==> config.mk <==
export PLATFORM = ihp-sg13g2
export DESIGN_NAME = dfr_sequencer
export DESIGN_NICKNAME = d
export VERILOG_FILES = /design/src/rtl/dfr_pkg.sv /design/src/rtl/dfr_phase_counter.sv /design/src/rtl/dfr_sequencer.sv
export SDC_FILE = /design/constraint.sdc
export NUM_CORES = 1
export LEC_CHECK = 0
export ABC_CLOCK_PERIOD_IN_PS = 5800
export BUFFER_PORTS_ARGS = -buffer_cell sg13g2_buf_2
export CAP_MARGIN = 20
export CORE_UTILIZATION = 34
export CTS_CLUSTER_SIZE = 5
export DETAILED_ROUTE_END_ITERATION = 6
export PLACE_DENSITY = 0.65
export SLEW_MARGIN = 25
export SYNTH_ARGS = -nofsm -noshare
export SYNTH_HDL_FRONTEND = slang
export SYNTH_SLANG_ARGS = --single-unit
==> constraint.sdc <==
create_clock -name S_AXI_ACLK -period 5.8 [get_ports S_AXI_ACLK]
set_input_delay 0 -clock S_AXI_ACLK [delete_from_list [all_inputs] [get_ports S_AXI_ACLK]]
set_output_delay 0 -clock S_AXI_ACLK [all_outputs]
set_load 0.01 [all_outputs]
==> src/rtl/dfr_pkg.sv <==
// Shared types and constants for the delayed-feedback reservoir run sequencer.
package dfr_pkg;

    localparam int CNT_W_DEFAULT = 32;

    typedef enum logic [2:0] {
        ST_IDLE,
        ST_LOAD,
        ST_ISSUE,
        ST_WAIT,
        ST_ADV,
        ST_DONE
    } state_t;

    localparam logic [1:0] PH_IDLE  = 2'd0;
    localparam logic [1:0] PH_INIT  = 2'd1;
    localparam logic [1:0] PH_TRAIN = 2'd2;
    localparam logic [1:0] PH_TEST  = 2'd3;

endpackage

==> src/rtl/dfr_phase_counter.sv <==
// Per-phase step/sub-sample/sample counters; cleared on each phase load and
// reporting when a sample completes and when the phase limit is hit.
module dfr_phase_counter
    import dfr_pkg::*;
#(
    parameter int CNT_W = CNT_W_DEFAULT
) (
    input  logic             S_AXI_ACLK,
    input  logic             Local_Reset,
    input  logic             clear,
    input  logic             inc,
    input  logic [CNT_W-1:0] step_limit,
    input  logic [CNT_W-1:0] sample_limit,
    input  logic [CNT_W-1:0] steps_per_sample,
    output logic             sample_tick,
    output logic             phase_end
);

    logic [CNT_W-1:0] step_cnt_q, step_cnt_d;
    logic [CNT_W-1:0] sub_cnt_q, sub_cnt_d;
    logic [CNT_W-1:0] sample_cnt_q, sample_cnt_d;
    logic [CNT_W-1:0] sps_eff, step_nxt, sub_nxt, sample_nxt;

    always_comb begin
        // A zero steps-per-sample setting behaves as one step per sample.
        sps_eff      = (steps_per_sample == '0) ? CNT_W'(1) : steps_per_sample;
        step_nxt     = step_cnt_q + 1'b1;
        sub_nxt      = sub_cnt_q + 1'b1;
        sample_tick  = inc && (sub_nxt == sps_eff);
        sample_nxt   = sample_tick ? sample_cnt_q + 1'b1 : sample_cnt_q;
        phase_end    = inc && ((step_nxt == step_limit) || (sample_nxt == sample_limit));
        step_cnt_d   = step_cnt_q;
        sub_cnt_d    = sub_cnt_q;
        sample_cnt_d = sample_cnt_q;
        if (clear) begin
            step_cnt_d   = '0;
            sub_cnt_d    = '0;
            sample_cnt_d = '0;
        end else if (inc) begin
            step_cnt_d   = step_nxt;
            sub_cnt_d    = sample_tick ? '0 : sub_nxt;
            sample_cnt_d = sample_nxt;
        end
    end

    always_ff @(posedge S_AXI_ACLK or posedge Local_Reset) begin
        if (Local_Reset) begin
            step_cnt_q   <= '0;
            sub_cnt_q    <= '0;
            sample_cnt_q <= '0;
        end else begin
            step_cnt_q   <= step_cnt_d;
            sub_cnt_q    <= sub_cnt_d;
            sample_cnt_q <= sample_cnt_d;
        end
    end

endmodule

==> src/rtl/dfr_sequencer.sv <==
// Run-control sequencer: walks the reservoir through INIT, TRAIN and TEST one
// handshaken step at a time and maintains the global input-sample index.
module dfr_sequencer
    import dfr_pkg::*;
#(
    parameter int CNT_W = CNT_W_DEFAULT
) (
    input  logic             S_AXI_ACLK,
    input  logic             Local_Reset,
    input  logic             start,
    input  logic             abort,
    input  logic [CNT_W-1:0] num_init_samples,
    input  logic [CNT_W-1:0] num_train_samples,
    input  logic [CNT_W-1:0] num_test_samples,
    input  logic [CNT_W-1:0] num_init_steps,
    input  logic [CNT_W-1:0] num_train_steps,
    input  logic [CNT_W-1:0] num_test_steps,
    input  logic [CNT_W-1:0] num_steps_per_sample,
    output logic             step_req,
    input  logic             step_ack,
    output logic [CNT_W-1:0] sample_idx,
    output logic [1:0]       phase,
    output logic             train_en,
    output logic             test_en,
    output logic             busy,
    output logic             done
);

    state_t           state_q, state_d;
    logic [1:0]       phase_q, phase_d;
    logic             train_en_q, train_en_d, test_en_q, test_en_d;
    logic             busy_q, busy_d, step_req_q, step_req_d;
    logic [CNT_W-1:0] sample_idx_q, sample_idx_d;
    logic [CNT_W-1:0] init_smp_q, init_smp_d, train_smp_q, train_smp_d, test_smp_q, test_smp_d;
    logic [CNT_W-1:0] init_stp_q, init_stp_d, train_stp_q, train_stp_d, test_stp_q, test_stp_d;
    logic [CNT_W-1:0] sps_q, sps_d;
    logic [CNT_W-1:0] step_limit, sample_limit;
    logic             abort_hit, cnt_clear, cnt_inc, sample_tick, phase_end;

    always_comb begin
        abort_hit = abort && (state_q != ST_IDLE);
        cnt_clear = (state_q == ST_LOAD) && !abort_hit;
        cnt_inc   = (state_q == ST_WAIT) && step_ack && !abort_hit;
        case (phase_q)
            PH_TRAIN: begin step_limit = train_stp_q; sample_limit = train_smp_q; end
            PH_TEST:  begin step_limit = test_stp_q;  sample_limit = test_smp_q;  end
            default:  begin step_limit = init_stp_q;  sample_limit = init_smp_q;  end
        endcase
    end

    dfr_phase_counter #(.CNT_W(CNT_W)) u_phase_counter (
        .S_AXI_ACLK       (S_AXI_ACLK),
        .Local_Reset      (Local_Reset),
        .clear            (cnt_clear),
        .inc              (cnt_inc),
        .step_limit       (step_limit),
        .sample_limit     (sample_limit),
        .steps_per_sample (sps_q),
        .sample_tick      (sample_tick),
        .phase_end        (phase_end)
    );

    always_ff @(posedge S_AXI_ACLK or posedge Local_Reset) begin
        if (Local_Reset) begin
            state_q      <= ST_IDLE;
            phase_q      <= PH_IDLE;
            train_en_q   <= 1'b0;
            test_en_q    <= 1'b0;
            busy_q       <= 1'b0;
            step_req_q   <= 1'b0;
            sample_idx_q <= '0;
            init_smp_q   <= '0;
            train_smp_q  <= '0;
            test_smp_q   <= '0;
            init_stp_q   <= '0;
            train_stp_q  <= '0;
            test_stp_q   <= '0;
            sps_q        <= '0;
        end else begin
            state_q      <= state_d;
            phase_q      <= phase_d;
            train_en_q   <= train_en_d;
            test_en_q    <= test_en_d;
            busy_q       <= busy_d;
            step_req_q   <= step_req_d;
            sample_idx_q <= sample_idx_d;
            init_smp_q   <= init_smp_d;
            train_smp_q  <= train_smp_d;
            test_smp_q   <= test_smp_d;
            init_stp_q   <= init_stp_d;
            train_stp_q  <= train_stp_d;
            test_stp_q   <= test_stp_d;
            sps_q        <= sps_d;
        end
    end

    always_comb begin
        state_d = state_q;
        if (abort_hit) begin
            state_d = ST_IDLE;
        end else begin
            case (state_q)
                ST_IDLE:  if (start) state_d = ST_LOAD;
                ST_LOAD:  state_d = ((step_limit == '0) || (sample_limit == '0)) ? ST_ADV : ST_ISSUE;
                ST_ISSUE: state_d = ST_WAIT;
                ST_WAIT:  if (step_ack) state_d = phase_end ? ST_ADV : ST_ISSUE;
                ST_ADV:   state_d = (phase_q == PH_TEST) ? ST_DONE : ST_LOAD;
                ST_DONE:  state_d = ST_IDLE;
                default:  state_d = ST_IDLE;
            endcase
        end
    end

    always_comb begin
        phase_d      = phase_q;
        train_en_d   = train_en_q;
        test_en_d    = test_en_q;
        busy_d       = busy_q;
        step_req_d   = step_req_q;
        sample_idx_d = sample_idx_q;
        init_smp_d   = init_smp_q;
        train_smp_d  = train_smp_q;
        test_smp_d   = test_smp_q;
        init_stp_d   = init_stp_q;
        train_stp_d  = train_stp_q;
        test_stp_d   = test_stp_q;
        sps_d        = sps_q;
        done         = (state_q == ST_DONE);
        if (abort_hit) begin
            // Counters and sample_idx freeze; only control outputs fall.
            phase_d    = PH_IDLE;
            train_en_d = 1'b0;
            test_en_d  = 1'b0;
            busy_d     = 1'b0;
            step_req_d = 1'b0;
        end else begin
            case (state_q)
                ST_IDLE: if (start) begin
                    init_smp_d   = num_init_samples;
                    train_smp_d  = num_train_samples;
                    test_smp_d   = num_test_samples;
                    init_stp_d   = num_init_steps;
                    train_stp_d  = num_train_steps;
                    test_stp_d   = num_test_steps;
                    sps_d        = num_steps_per_sample;
                    sample_idx_d = '0;
                    busy_d       = 1'b1;
                    phase_d      = PH_INIT;
                end
                ST_ISSUE: step_req_d = 1'b1;
                ST_WAIT: if (step_ack) begin
                    step_req_d = 1'b0;
                    if (sample_tick) sample_idx_d = sample_idx_q + 1'b1;
                end
                ST_ADV: begin
                    if (phase_q == PH_INIT) begin
                        phase_d    = PH_TRAIN;
                        train_en_d = 1'b1;
                    end else if (phase_q == PH_TRAIN) begin
                        phase_d    = PH_TEST;
                        train_en_d = 1'b0;
                        test_en_d  = 1'b1;
                    end
                end
                ST_DONE: begin
                    phase_d    = PH_IDLE;
                    train_en_d = 1'b0;
                    test_en_d  = 1'b0;
                    busy_d     = 1'b0;
                end
                default: ;
            endcase
        end
    end

    assign step_req   = step_req_q;
    assign sample_idx = sample_idx_q;
    assign phase      = phase_q;
    assign train_en   = train_en_q;
    assign test_en    = test_en_q;
    assign busy       = busy_q;

endmodule

* Word level (Yosys, flattened, before mapping)
Cells that the tools add are included.
Storage, ports and cells: register bits 361, bits of input ports 229, word-level logic and storage cells 110
Operators by class: add/subtract/negate cells 4, equality and inequality tests 19, multiplexer cells 41, bitwise gates (word level) 1, reductions and logical operators 28
Operator list (count):
- $mux W32 | 12
- $pmux W32 S2 | 3
- $add A32 B1 Y32 const B | 4
- $eq A32 B32 Y1 | 3
- $logic_not A32 Y1 | 3
- $mux W3 | 6
- $pmux W3 S5 | 1
- $ne A3 B3 Y1 const B | 4
- $reduce_bool A3 Y1 | 4
- $mux W1 | 10
- $reduce_and A3 Y1 | 3
- $mux W2 | 4
- $pmux W1 S2 | 4
- $reduce_and A2 Y1 | 4
- $eq A3 B2 Y1 const B | 2
- $eq A3 B3 Y1 const B | 2
- $logic_and A1 B1 Y1 | 6
- $ne A2 B2 Y1 const B | 3
- $pmux W2 S3 | 1
- $reduce_and A5 Y1 | 1
- $eq A2 B2 Y1 const B | 2
- $ne A4 B4 Y1 const B | 1
- $reduce_bool A2 Y1 | 2
- $reduce_bool A4 Y1 | 1
- 6 further kinds | 7

* Depth between registers and ports, before layout
Gate-level depths: netlist of run 1.
word-level depth 13, depth in mapped cells 19

* Hierarchy
From an unflattened synthesis of run 1, not the netlist that was laid out.
Second synthesis, totals: cells, all modules 2017, area, all modules 37123.6 µm²
Modules (own cells, without submodules):
- dfr_sequencer | instances 1, cells each 903, area each 22023.1 µm², seq. area each 12982.0 µm²
- dfr_phase_counter | instances 1, cells each 1114, area each 15100.5 µm², seq. area each 4702.9 µm²

* Least setup slack after synthesis of run 1
OpenSTA, ideal clock, no wires.
kind reg-to-reg, from register u_phase_counter.sub_cnt_q[9], to register state_q[1], library setup time 0.123 ns, arrival time 2.288 ns, path slack 3.389 ns, cell stages (with the launch flop) 19, buffers on the path 7, cells stage by stage dfrbpq_1 > buf_8 > nand4_1 > buf_4 > or4_1 > buf_4 > buf_2 > or3_1 > a22oi_1 > nand4_1 > buf_2 > or4_1 > buf_2 > buf_4 > o21ai_1 > nand4_1 > nor4_2 > and4_1 > a21oi_1
On the way: longest elaborated chain between the ends 11
Ends and longest elaborated chain:
- start, declared | RTL line dfr_phase_counter.sv:20 | logic [CNT_W-1:0] sub_cnt_q, sub_cnt_d;
- start signal, assigned | RTL line dfr_phase_counter.sv:53 | sub_cnt_q <= sub_cnt_d;
- $add A32 B1 Y32 | RTL line dfr_phase_counter.sv:28 | sub_nxt = sub_cnt_q + 1'b1;
- $eq A32 B32 Y1 | RTL line dfr_phase_counter.sv:29 | sample_tick = inc && (sub_nxt == sps_eff);
- $logic_and A1 B1 Y1 | RTL line dfr_phase_counter.sv:29
- $mux W32 | RTL line dfr_phase_counter.sv:30 | sample_nxt = sample_tick ? sample_cnt_q + 1'b1 : sample_cnt_q;
- $eq A32 B32 Y1 | RTL line dfr_phase_counter.sv:31 | phase_end = inc && ((step_nxt == step_limit) || (sample_nxt == sample_limit));
- $logic_or A1 B1 Y1 | RTL line dfr_phase_counter.sv:31
- $logic_and A1 B1 Y1 | RTL line dfr_phase_counter.sv:31
- $mux W3 (2 in a row) | RTL line dfr_sequencer.sv:106 | ST_WAIT: if (step_ack) state_d = phase_end ? ST_ADV : ST_ISSUE;
- $pmux W3 S5 | RTL line dfr_sequencer.sv:102 | case (state_q)
- $mux W3 | RTL line dfr_sequencer.sv:99 | if (abort_hit) begin
- end signal, assigned | RTL line dfr_sequencer.sv:80 | state_q <= state_d;
- end, declared | RTL line dfr_sequencer.sv:29 | state_t state_q, state_d;
Every way passes these cells. The select of a mux whose other input is x is not followed. A chain may end at the register's enable or synchronous reset.

* Final worst setup path of run 1
Ends and elaborated chain as after synthesis.

==> results of run 1 <==
## path summary, 6_finish.rpt
kind | from | to | slack, ns | cells past startpoint
max | u_phase_counter.sub_cnt_q[9] | state_q[1] | 2.24 | 13
min | num_steps_per_sample[0] | sps_q[0] | 0.23 | 4
max in group asynchronous | Local_Reset | test_smp_q[18] | 3.72 | 10
max reg2reg | u_phase_counter.sub_cnt_q[9] | state_q[1] | 2.24 | 13
min in group asynchronous | Local_Reset | test_smp_q[30] | 0.32 | 3
min reg2reg | step_req | step_req | 0.29 | 2
## synthesized netlist by cell type
master    instances
nor2b_1          41
or2_1            13
nor3_1           66
inv_1            46
nor4_2            7
nand2b_1         29
nand3b_1         15
dfrbpq_1        361
and4_1           22
a221oi_1          9
buf_1           208
xnor2_1          67
and3_1           25
a21oi_1         109
a21oi_2           1
nand4_1          70
nor2_2            2
a22oi_1          16
mux2_1          299
nand3_1         106
and2_1           36
or3_1            13
a21o_1           39
buf_8            12
buf_2            35
o21ai_1         193
nor4_1           49
xor2_1           50
nor2_1          110
nand2_1         152
buf_4            19
or4_1             9
## placed cells by master, fill, tap and decap left out, types with 15 or more instances in the layout
master,instances
nor2b_1,41
nand2b_1,29
nor2_1,110
nor4_1,49
buf_1,217
a22oi_1,16
a21o_1,39
buf_2,267
mux2_1,299
dfrbpq_1,361
o21ai_1,193
nand3b_1,15
and3_1,25
nand4_1,70
dlygate4sd3_1,229
inv_1,46
xnor2_1,67
nand2_1,152
xor2_1,50
and2_1,36
nand3_1,106
nor3_1,66
buf_16,97
a21oi_1,109
and4_1,22
## registers in the layout, indices dropped and copies added, names as in the netlist, 32 cells and up
name                          cells
init_stp_q                       32
test_smp_q                       32
sps_q                            32
init_smp_q                       32
u_phase_counter.sub_cnt_q        32
test_stp_q                       32
train_smp_q                      32
train_stp_q                      32
u_phase_counter.step_cnt_q       32
u_phase_counter.sample_cnt_q     32
sample_idx                       32
## worst max-delay path, delay by kind of cell, from the launching register on
kind                   cells  cell delay [ns]
multiplexers               1             0.29
buffers and inverters      2             0.38
AO/OA/AOI/OAI              2             0.22
flip-flops                 1             0.24
AND/OR/NAND/NOR            8             2.33
## power by group through the flow
stage / Combinational [mW] / Clock (mW) / Sequential (mW)
global placement: 1.32 / 0 / 4.27
global route: 1.60 / 3.54 / 4.31
detailed placement: 1.34 / 0 / 4.28
CTS: 1.45 / 3.43 / 4.27
finish: 1.47 / 3.41 / 4.27
floorplan: 1.03 / 0 / 4.21
## through the flow
step	util	worst slack, ns
finish	0.431	2.24
global route	0.431	2.03
floorplan	-	2.53
global placement	0.357	2.46
CTS	0.431	2.30
detailed placement	0.357	2.30
## layout make-up
type | count | share of cell area
clock buffers | 98 | 0.0923
clock inverters | 1 | 0.000114
multi-input cells | 1548 | 0.372
repair buffers | 713 | 0.161
inverters | 46 | 0.00526
flip-flops and latches | 361 | 0.369
## kinds of logic after synthesis
kind of cell	after synthesis	synth area share
xor+xnor	117	0.0445
simple gates	765	0.187
buf+inv	320	0.0691
compound gates	367	0.0932
flops	361	0.464
mux	299	0.142
## per-layer routing
metal	global-route usage	up-vias
Metal3	0.138	625
Metal2	0.222	8852
Metal4	0.00218	5
Metal1	-	9124
Metal5	0	-
==> qor.csv, run 1 <==
metric,value,unit
status,"complete, but fails checks",
violations,fanout limit,
cts.htree.levels,4,
drtPass1Iterations,5,
ys_warn_count,1,
postCtsSetupRepairBufs,0,
grt_max_degree,17,
route.metal4.wl,3920,um
cts-resized-gates,0,
multi_input_area,17800,um^2
max_freq,281,MHz
cts_hold_buf,229,
coreArea,111000,um^2
cap_violations,0,
netlist_instances,2229,
syn-num-nets,2458,
p_leak,4370,nW
fin_crit,3.56,ns
drv_fanout,1,
wl_metal2,49200,um
required,6.00,ns
synth_top_area_cell,dfrbpq_1,
syn-cell-area,38100,um^2
drive_gt1_frac,0.136,
cp_cell_sequence,"nand4_1, or4_1, buf_1, or3_1, a221oi_1, nand3b_1, buf_1, nor4_1, mux2_1, or3_1, and3_1, and2_1, a21oi_1",
synth_seq_cells,361,
p_per_area,191,nW/um^2
yosysSeqAreaShare,0.464,
hold_violations,0,
grt_usage,0.0883,
stdcell_area,47900,um^2
die_y,370,um
grt_pass1_wl,142000,um
dieArea,137000,um^2
tapCellCount,0,
cts_buffers,90,
vias_per_cell,6.72,
n_fill_cell,6360,
route.metal3.wl,41100,um
worstSetupEndpointType,flop,
cp_max_fo,8,
grt_pass1_vias,18900,
setup_tns,0,ns
remaining_drc_errors,0,
yosys-top-cells-area,"dfrbpq_1 (46%), mux2_1 (14%), o21ai_1 (4.6%), buf_1 (4.0%), nand2_1 (2.9%)",
finalPower,9.16,mW
avgSynthCellArea,17.1,um^2
worst_hold_path_type,input pin to flop,
switchingPower,1.91,mW
rsz0062_at_grt,false,
cts_sinks,361,
p_comb_frac,0.161,
maxUsedRoutingLayer,Metal5,
io_buffers,267,
regArea,17700,um^2
drtIter0Drc,1293,
p_int,7.25,mW
wl,94300,um
hold_ws,0.225,ns
synth_top_area_frac,0.464,
antenna_cells,0,
fin_crit_sh,0.614,
num_vias,18600,
dieWidth,370,um
p_clk_frac,0.373,
slew_violations,0,
dp_cells,2439,
root_buffer,buf_16,
setup_violations,0,
ant_nets,0,
tightest_slew,0.783,ns
critPathKind,flop to flop,
rows,88,
arrival,3.77,ns
switching_share,0.208,
clkTransAtPathRegs,0.02,ns
slew_headroom,0.688,
vdd_drop_max,4.60,mV
fin_cells,2767,
antenna_found_initial,0,
pwr-share-seq,0.466,
cts_tree,done,
cp_slowest_stage_delay,0.67,ns
start_util,0.343,
place_area,39700,um^2
fin_worst_skew,0.0109,ns
clk_latency,0.33,ns
hpwl,67700,um
slowest_stage,nor4_1,
crit_path_start_kind,flop,
wl_per_cell,34.1,um
gp_congestion,0.564,
num_io_pins,268,
synth_cell_type_count,32,
clockBufferDepth,3,
syn2layout_area_growth,25.7,%
grt_overflow,0,
fin_nets,2989,
(Power assumes the default switching activity.)
==> run 2: changes to the inputs <==
Settings changed: ABC_CLOCK_PERIOD_IN_PS 5800 to 3700, PLACE_DENSITY 0.65 to 0.63.
Clock period 5.8 ns to 3.7 ns, I/O delays scaled along.
==> run 2 against run 1 <==
Against the previous run:
- global-route usage down 0.11 points
- sequential power up 56%
- critical endpoint is now u_phase_counter.sub_cnt_q[13]
- the run still ends with fanout limit unresolved
- combinational power up 55%
==> qor.csv, run 2 (same netlist as run 1, synthesis figures left out) <==
metric,value,unit,change
status,"complete, but fails checks",,
violations,fanout limit,,
cts-resized-gates,0,,unchanged
num_io_pins,268,,unchanged
gp_congestion,0.565,,+0.16%
cp_slowest_stage_delay,0.38,ns,-0.29 ns
p_per_area,298,nW/um^2,+56%
setup_violations,0,,unchanged
tightest_slew,0.604,ns,-0.179 ns
n_fill_cell,6434,,+1.2%
switchingPower,2.93,mW,+54%
p_leak,4350,nW,-0.33%
critPathBufInv,5,,+3
fin_worst_skew,0.0120,ns,+0.00110 ns
io_buffers,267,,unchanged
fin_crit_sh,0.877,,+0.263
place_ws,0.504,ns,-1.80 ns
final.setup.worst_slack,0.455,ns,-1.78 ns
dieWidth,370,um,unchanged
antenna_found_initial,0,,unchanged
slowest_stage,or4_1,,
fin_nets,2999,,+0.33%
max_freq,308,MHz,+9.8%
rsz0062_at_grt,false,,
p_int,11.4,mW,+57%
ant_nets,0,,unchanged
tapCellCount,0,,unchanged
die_y,370,um,unchanged
root_buffer,buf_16,,
final_cell_mix,"dfrbpq_1 (361), mux2_1 (299), buf_2 (272)",,
critPathKind,flop to flop,,
cpMostUsedCell,buf_1,,
crit_path_start_kind,flop,,
cap_violations,0,,unchanged
fin_util,0.431,,+0.000783
drtIter0Drc,1108,,-14%
slew_violations,0,,unchanged
route.metal3.wl,40500,um,-1.5%
dieArea,137000,um^2,unchanged
arrival,3.44,ns,-0.33 ns
mostFrequentLayoutCell,dfrbpq_1,,
wl_per_cell,33.3,um,-2.2%
p_clk_frac,0.373,,about the same
coreArea,111000,um^2,unchanged
hpwl,67900,um,+0.31%
num_vias,18500,,-0.62%
fin_crit,3.25,ns,-0.318 ns
wl,92600,um,-1.8%
cts_tree,done,,
setup_tns,0,ns,unchanged
grt_usage,0.0872,,-0.00114
cp_cell_sequence,"nand4_1, or4_1, buf_1, or3_1, a22oi_1, nand4_1, buf_1, or4_1, nand2_1, buf_1, buf_2, buf_1, a21oi_1, o21ai_1, o21ai_1",,
p_comb_frac,0.160,,about the same
cts_sinks,361,,unchanged
antenna_cells,0,,unchanged
clkTransAtPathRegs,0.02,ns,about the same
drive_gt1_frac,0.138,,+0.00203
fin_cells,2777,,+0.36%
start_util,0.343,,unchanged
drv_fanout,1,,unchanged
clockBufferDepth,3,,unchanged
slew_headroom,0.759,,+0.0712
switching_share,0.205,,-0.00329
dp_cells,2450,,+0.45%
path_delay_family,simple AND/OR/NAND/NOR gates,,
cp_max_fo,8,,unchanged
cts_buffers,90,,unchanged
wl_metal2,48500,um,-1.4%
cts.htree.levels,4,,unchanged
grt_pass1_vias,18900,,+0.042%
grt_max_degree,17,,unchanged
route.metal4.wl,3470,um,-12%
grt_overflow,0,,unchanged
remaining_drc_errors,0,,unchanged
hold_violations,0,,unchanged
vias_per_cell,6.66,,-0.98%
grt_pass1_wl,140000,um,-1.3%
drtPass1Iterations,5,,unchanged
worstSetupEndpointType,flop,,
required,3.90,ns,-2.10 ns
syn2layout_area_growth,25.9,%,
pwr-share-seq,0.467,,about the same
vdd_drop_max,7.27,mV,+58%
clk_latency,0.33,ns,about the same
rows,88,,unchanged
worst_hold_path_type,input pin to async pin,,
[run 2: metal layers]
| layer | part of all wire | vias to the layer above | track usage |
|---|---|---|---|
| Metal1 | - | 9154 | - |
| Metal2 | 0.52 | 8811 | 0.218 |
| Metal3 | 0.44 | 519 | 0.136 |
| Metal4 | 0.037 | 7 | 0.00221 |
| Metal5 | 0.00079 | - | 0 |
[run 2: worst paths after layout]
check	cells past startpoint	startpoint	slack [ns]	end
min in group S_AXI_ACLK	4	num_steps_per_sample[0]	0.22	sps_q[0]
max in group asynchronous	7	Local_Reset	2.50	test_stp_q[0]
hold reg to reg	2	step_req	0.30	step_req
setup reg to reg	15	u_phase_counter.sub_cnt_q[4]	0.45	u_phase_counter.sub_cnt_q[13]
setup / recovery	15	u_phase_counter.sub_cnt_q[4]	0.45	u_phase_counter.sub_cnt_q[13]
hold / removal	3	Local_Reset	0.15	train_smp_q[8]
[run 2: area by class of cell]
type                            count  area [um^2]  area share
Clock buffer                       98         4420      0.0922
Multi-Input combinational cell   1548        17800       0.371
Inverter                           46          252     0.00525
Sequential cell                   361        17700       0.368
Clock inverter                      1         5.44    0.000113
Timing Repair Buffer              723         7820       0.163
[run 2: what timing repair did]
action,CTS,global route
hold endpoints to repair,228,0
hold buffers,228,0
setup buffers,0,0
[run 2: per-stage QoR]
stage | area (um^2) | hold WS, ns | total power [mW]
final | 48000 | 0.146 | 14.3
after global routing | 48000 | 0.125 | 14.8
after CTS | 48000 | 0.0837 | 14.3
after detailed placement | 39800 | 0.176 | 8.80
after global placement | 39800 | 0.171 | 8.75
after floorplan | 38100 | 0.0956 | 8.21
[run 2: power groups by stage]
stage / Sequential [mW] / Combinational [mW] / Clock, mW
2_1_floorplan: 6.60 / 1.61 / 0
4_1_cts: 6.68 / 2.26 / 5.37
5_1_grt: 6.75 / 2.49 / 5.54
3_5_place_dp: 6.71 / 2.09 / 0
6_report: 6.68 / 2.28 / 5.34
3_3_place_gp: 6.69 / 2.06 / 0
[run 2: worst register-to-register path, stage delays in order, from the launching register on]
cell and delay (ns):
dfrbpq_1 0.26, nand4_1 0.37, or4_1 0.38, buf_1 0.17, or3_1 0.18, a22oi_1 0.10, nand4_1 0.20, buf_1 0.21
or4_1 0.38, nand2_1 0.10, buf_1 0.18, buf_2 0.15, buf_1 0.19, a21oi_1 0.07, o21ai_1 0.10, o21ai_1 0.07
==> run 3: changes to the inputs <==
Settings changed: CORE_UTILIZATION 34 to 55, PLACE_DENSITY 0.63 to 0.88.
==> run 3 against run 2 <==
Against the previous run:
- largest power group unchanged
- the flow still finishes with violations (fanout limit)
- critical path depth did not move
- largest cell class unchanged
- highest routed layer unchanged
- flip-flop and latch count did not move
- non-clock buffer count fell by 7
==> qor.csv, run 3 (same netlist as run 1, synthesis figures left out) <==
metric,value,unit,change
grt_usage,0.165,,+0.0777
final_cell_mix,"dfrbpq_1 (361), mux2_1 (299), buf_2 (273)",,
slew_headroom,0.735,,-0.0235
cap_violations,0,,unchanged
drive_gt1_frac,0.138,,about the same
crit_path_start_kind,flop,,
fin_crit,3.29,ns,+0.0476 ns
clkTransAtPathRegs,0.03,ns,about the same
cp_max_fo,8,,unchanged
gp_congestion,0.585,,+3.5%
cp_cell_sequence,"buf_1, nand4_1, nor4_2, buf_2, nand4_1, nand3b_1, buf_1, nand3_1, nor4_2, buf_1, nand3_1, or4_1, nand4_1, nand4_1, o21ai_1",,
dieWidth,298,um,-19%
path_delay_family,simple AND/OR/NAND/NOR gates,,
worstSetupEndpointType,flop,,
num_io_pins,268,,unchanged
num_vias,21600,,+17%
place_area,39800,um^2,-0.18%
hold_violations,0,,unchanged
violations,fanout limit,,
hpwl,65600,um,-3.4%
arrival,3.57,ns,+0.13 ns
rsz0062_at_grt,false,,
antenna_found_initial,0,,unchanged
fin_nets,2992,,-0.23%
cts_sinks,361,,unchanged
n_fill_cell,2467,,-62%
worst_hold_path_type,input pin to flop,,
critPathKind,flop to flop,,
grt_pass1_wl,168000,um,+20%
p_leak,1820,nW,-58%
stdcell_area,47900,um^2,-0.16%
clockBufferDepth,3,,unchanged
tapCellCount,0,,unchanged
setup_violations,0,,unchanged
wl_per_cell,41.4,um,+24%
fin_crit_sh,0.890,,+0.0129
max_freq,304,MHz,-1.4%
drv_fanout,1,,unchanged
die_y,298,um,-19%
grt_overflow,0,,unchanged
fin_cells,2770,,-0.25%
status,"complete, but fails checks",,
hold_ws,0.143,ns,-0.00285 ns
cts_tree,done,,
syn2layout_area_growth,25.7,%,
r2r-start,u_phase_counter.sub_cnt_q[0],,
grt_pass1_vias,20500,,+8.1%
remaining_drc_errors,0,,unchanged
coreArea,68600,um^2,-38%
io_buffers,267,,unchanged
crit_path_start,u_phase_counter.sub_cnt_q[0],,
cp.depth,15,,unchanged
ant_nets,0,,unchanged
dp_cells,2442,,-0.33%
rows,69,,-22%
grt_max_degree,17,,unchanged
wl,115000,um,+24%
root_buffer,buf_8,,
required,3.98,ns,+0.08 ns
cts_buffers,90,,unchanged
cts-resized-gates,0,,unchanged
cpMostUsedCell,nand4_1,,
antenna_cells,0,,unchanged
critPathBufInv,4,,-1
hp-start,num_train_steps[0],,
setup_tns,0,ns,unchanged
drtIter0Drc,2787,,+150%
reg2reg_depth,15,,unchanged
tightest_slew,0.663,ns,+0.0590 ns
mostFrequentLayoutCell,dfrbpq_1,,
vias_per_cell,7.80,,+17%
whs_path_depth,3,,
cts.htree.levels,4,,unchanged
drtPass1Iterations,5,,unchanged
postCtsSetupRepairBufs,0,,unchanged
cp_slowest_stage_delay,0.36,ns,-0.02 ns
slowest_stage,nor4_2,,
slew_violations,0,,unchanged
fin_util,0.699,,+0.267
dieArea,89000,um^2,-35%
start_util,0.556,,+0.213
vdd_drop_max,13.0,mV,+80%
p_per_area,310,nW/um^2,+4.1%
clk_latency,0.43,ns,+0.10 ns
fin_worst_skew,0.0161,ns,+0.00417 ns
run 3: final timing paths:
| check | end | slack, ns |
|---|---|---|
| worst min-delay path | train_stp_q[0] | 0.14 |
| worst max register to register | state_q[2] | 0.41 |
| worst min register to register | step_req | 0.29 |
| min in group asynchronous | init_smp_q[14] | 0.31 |
| worst max-delay path | state_q[2] | 0.41 |
| max in group asynchronous | test_stp_q[7] | 1.96 |
run 3: timing repair:
item,CTS,global route
endpoints found under the hold margin,229,0
setup endpoints to repair,0,0
hold buffers,229,0
run 3: tightest hold or removal path, delay by kind of cell:
kind / cells / cell delay [ns]
buffers and inverters: 2 / 0.42
muxes: 1 / 0.08
run 3: final cells by class:
type                       instances  area (um^2)  area share
multi-input combinational       1548        17800       0.372
clock inverter                     1         5.44    0.000114
sequential                       361        17700       0.369
clock buffer                      98         4400      0.0918
inverter                          46          252     0.00526
timing repair buffer             716         7770       0.162
run 3: report_power, final:
group	internal, mW	switching, mW	total, mW
Sequential	6.33	0.511	6.84
Clock	3.80	1.67	5.47
Combinational	1.21	1.33	2.54
run 3: metal layers:
layer	global-route usage	vias up	routed length, um
Metal1	-	9149	-
Metal2	0.405	10300	51100
Metal3	0.230	2082	45400
Metal4	0.0462	116	17600
Metal5	0.000771	-	588
run 3: per-stage QoR:
stage	worst slack [ns]	power (mW)
2_1_floorplan	0.427	8.21
3_3_place_gp	0.689	8.68
3_5_place_dp	0.517	8.81
4_1_cts	0.516	14.4
5_1_grt	0.145	15.1
6_report	0.407	14.9
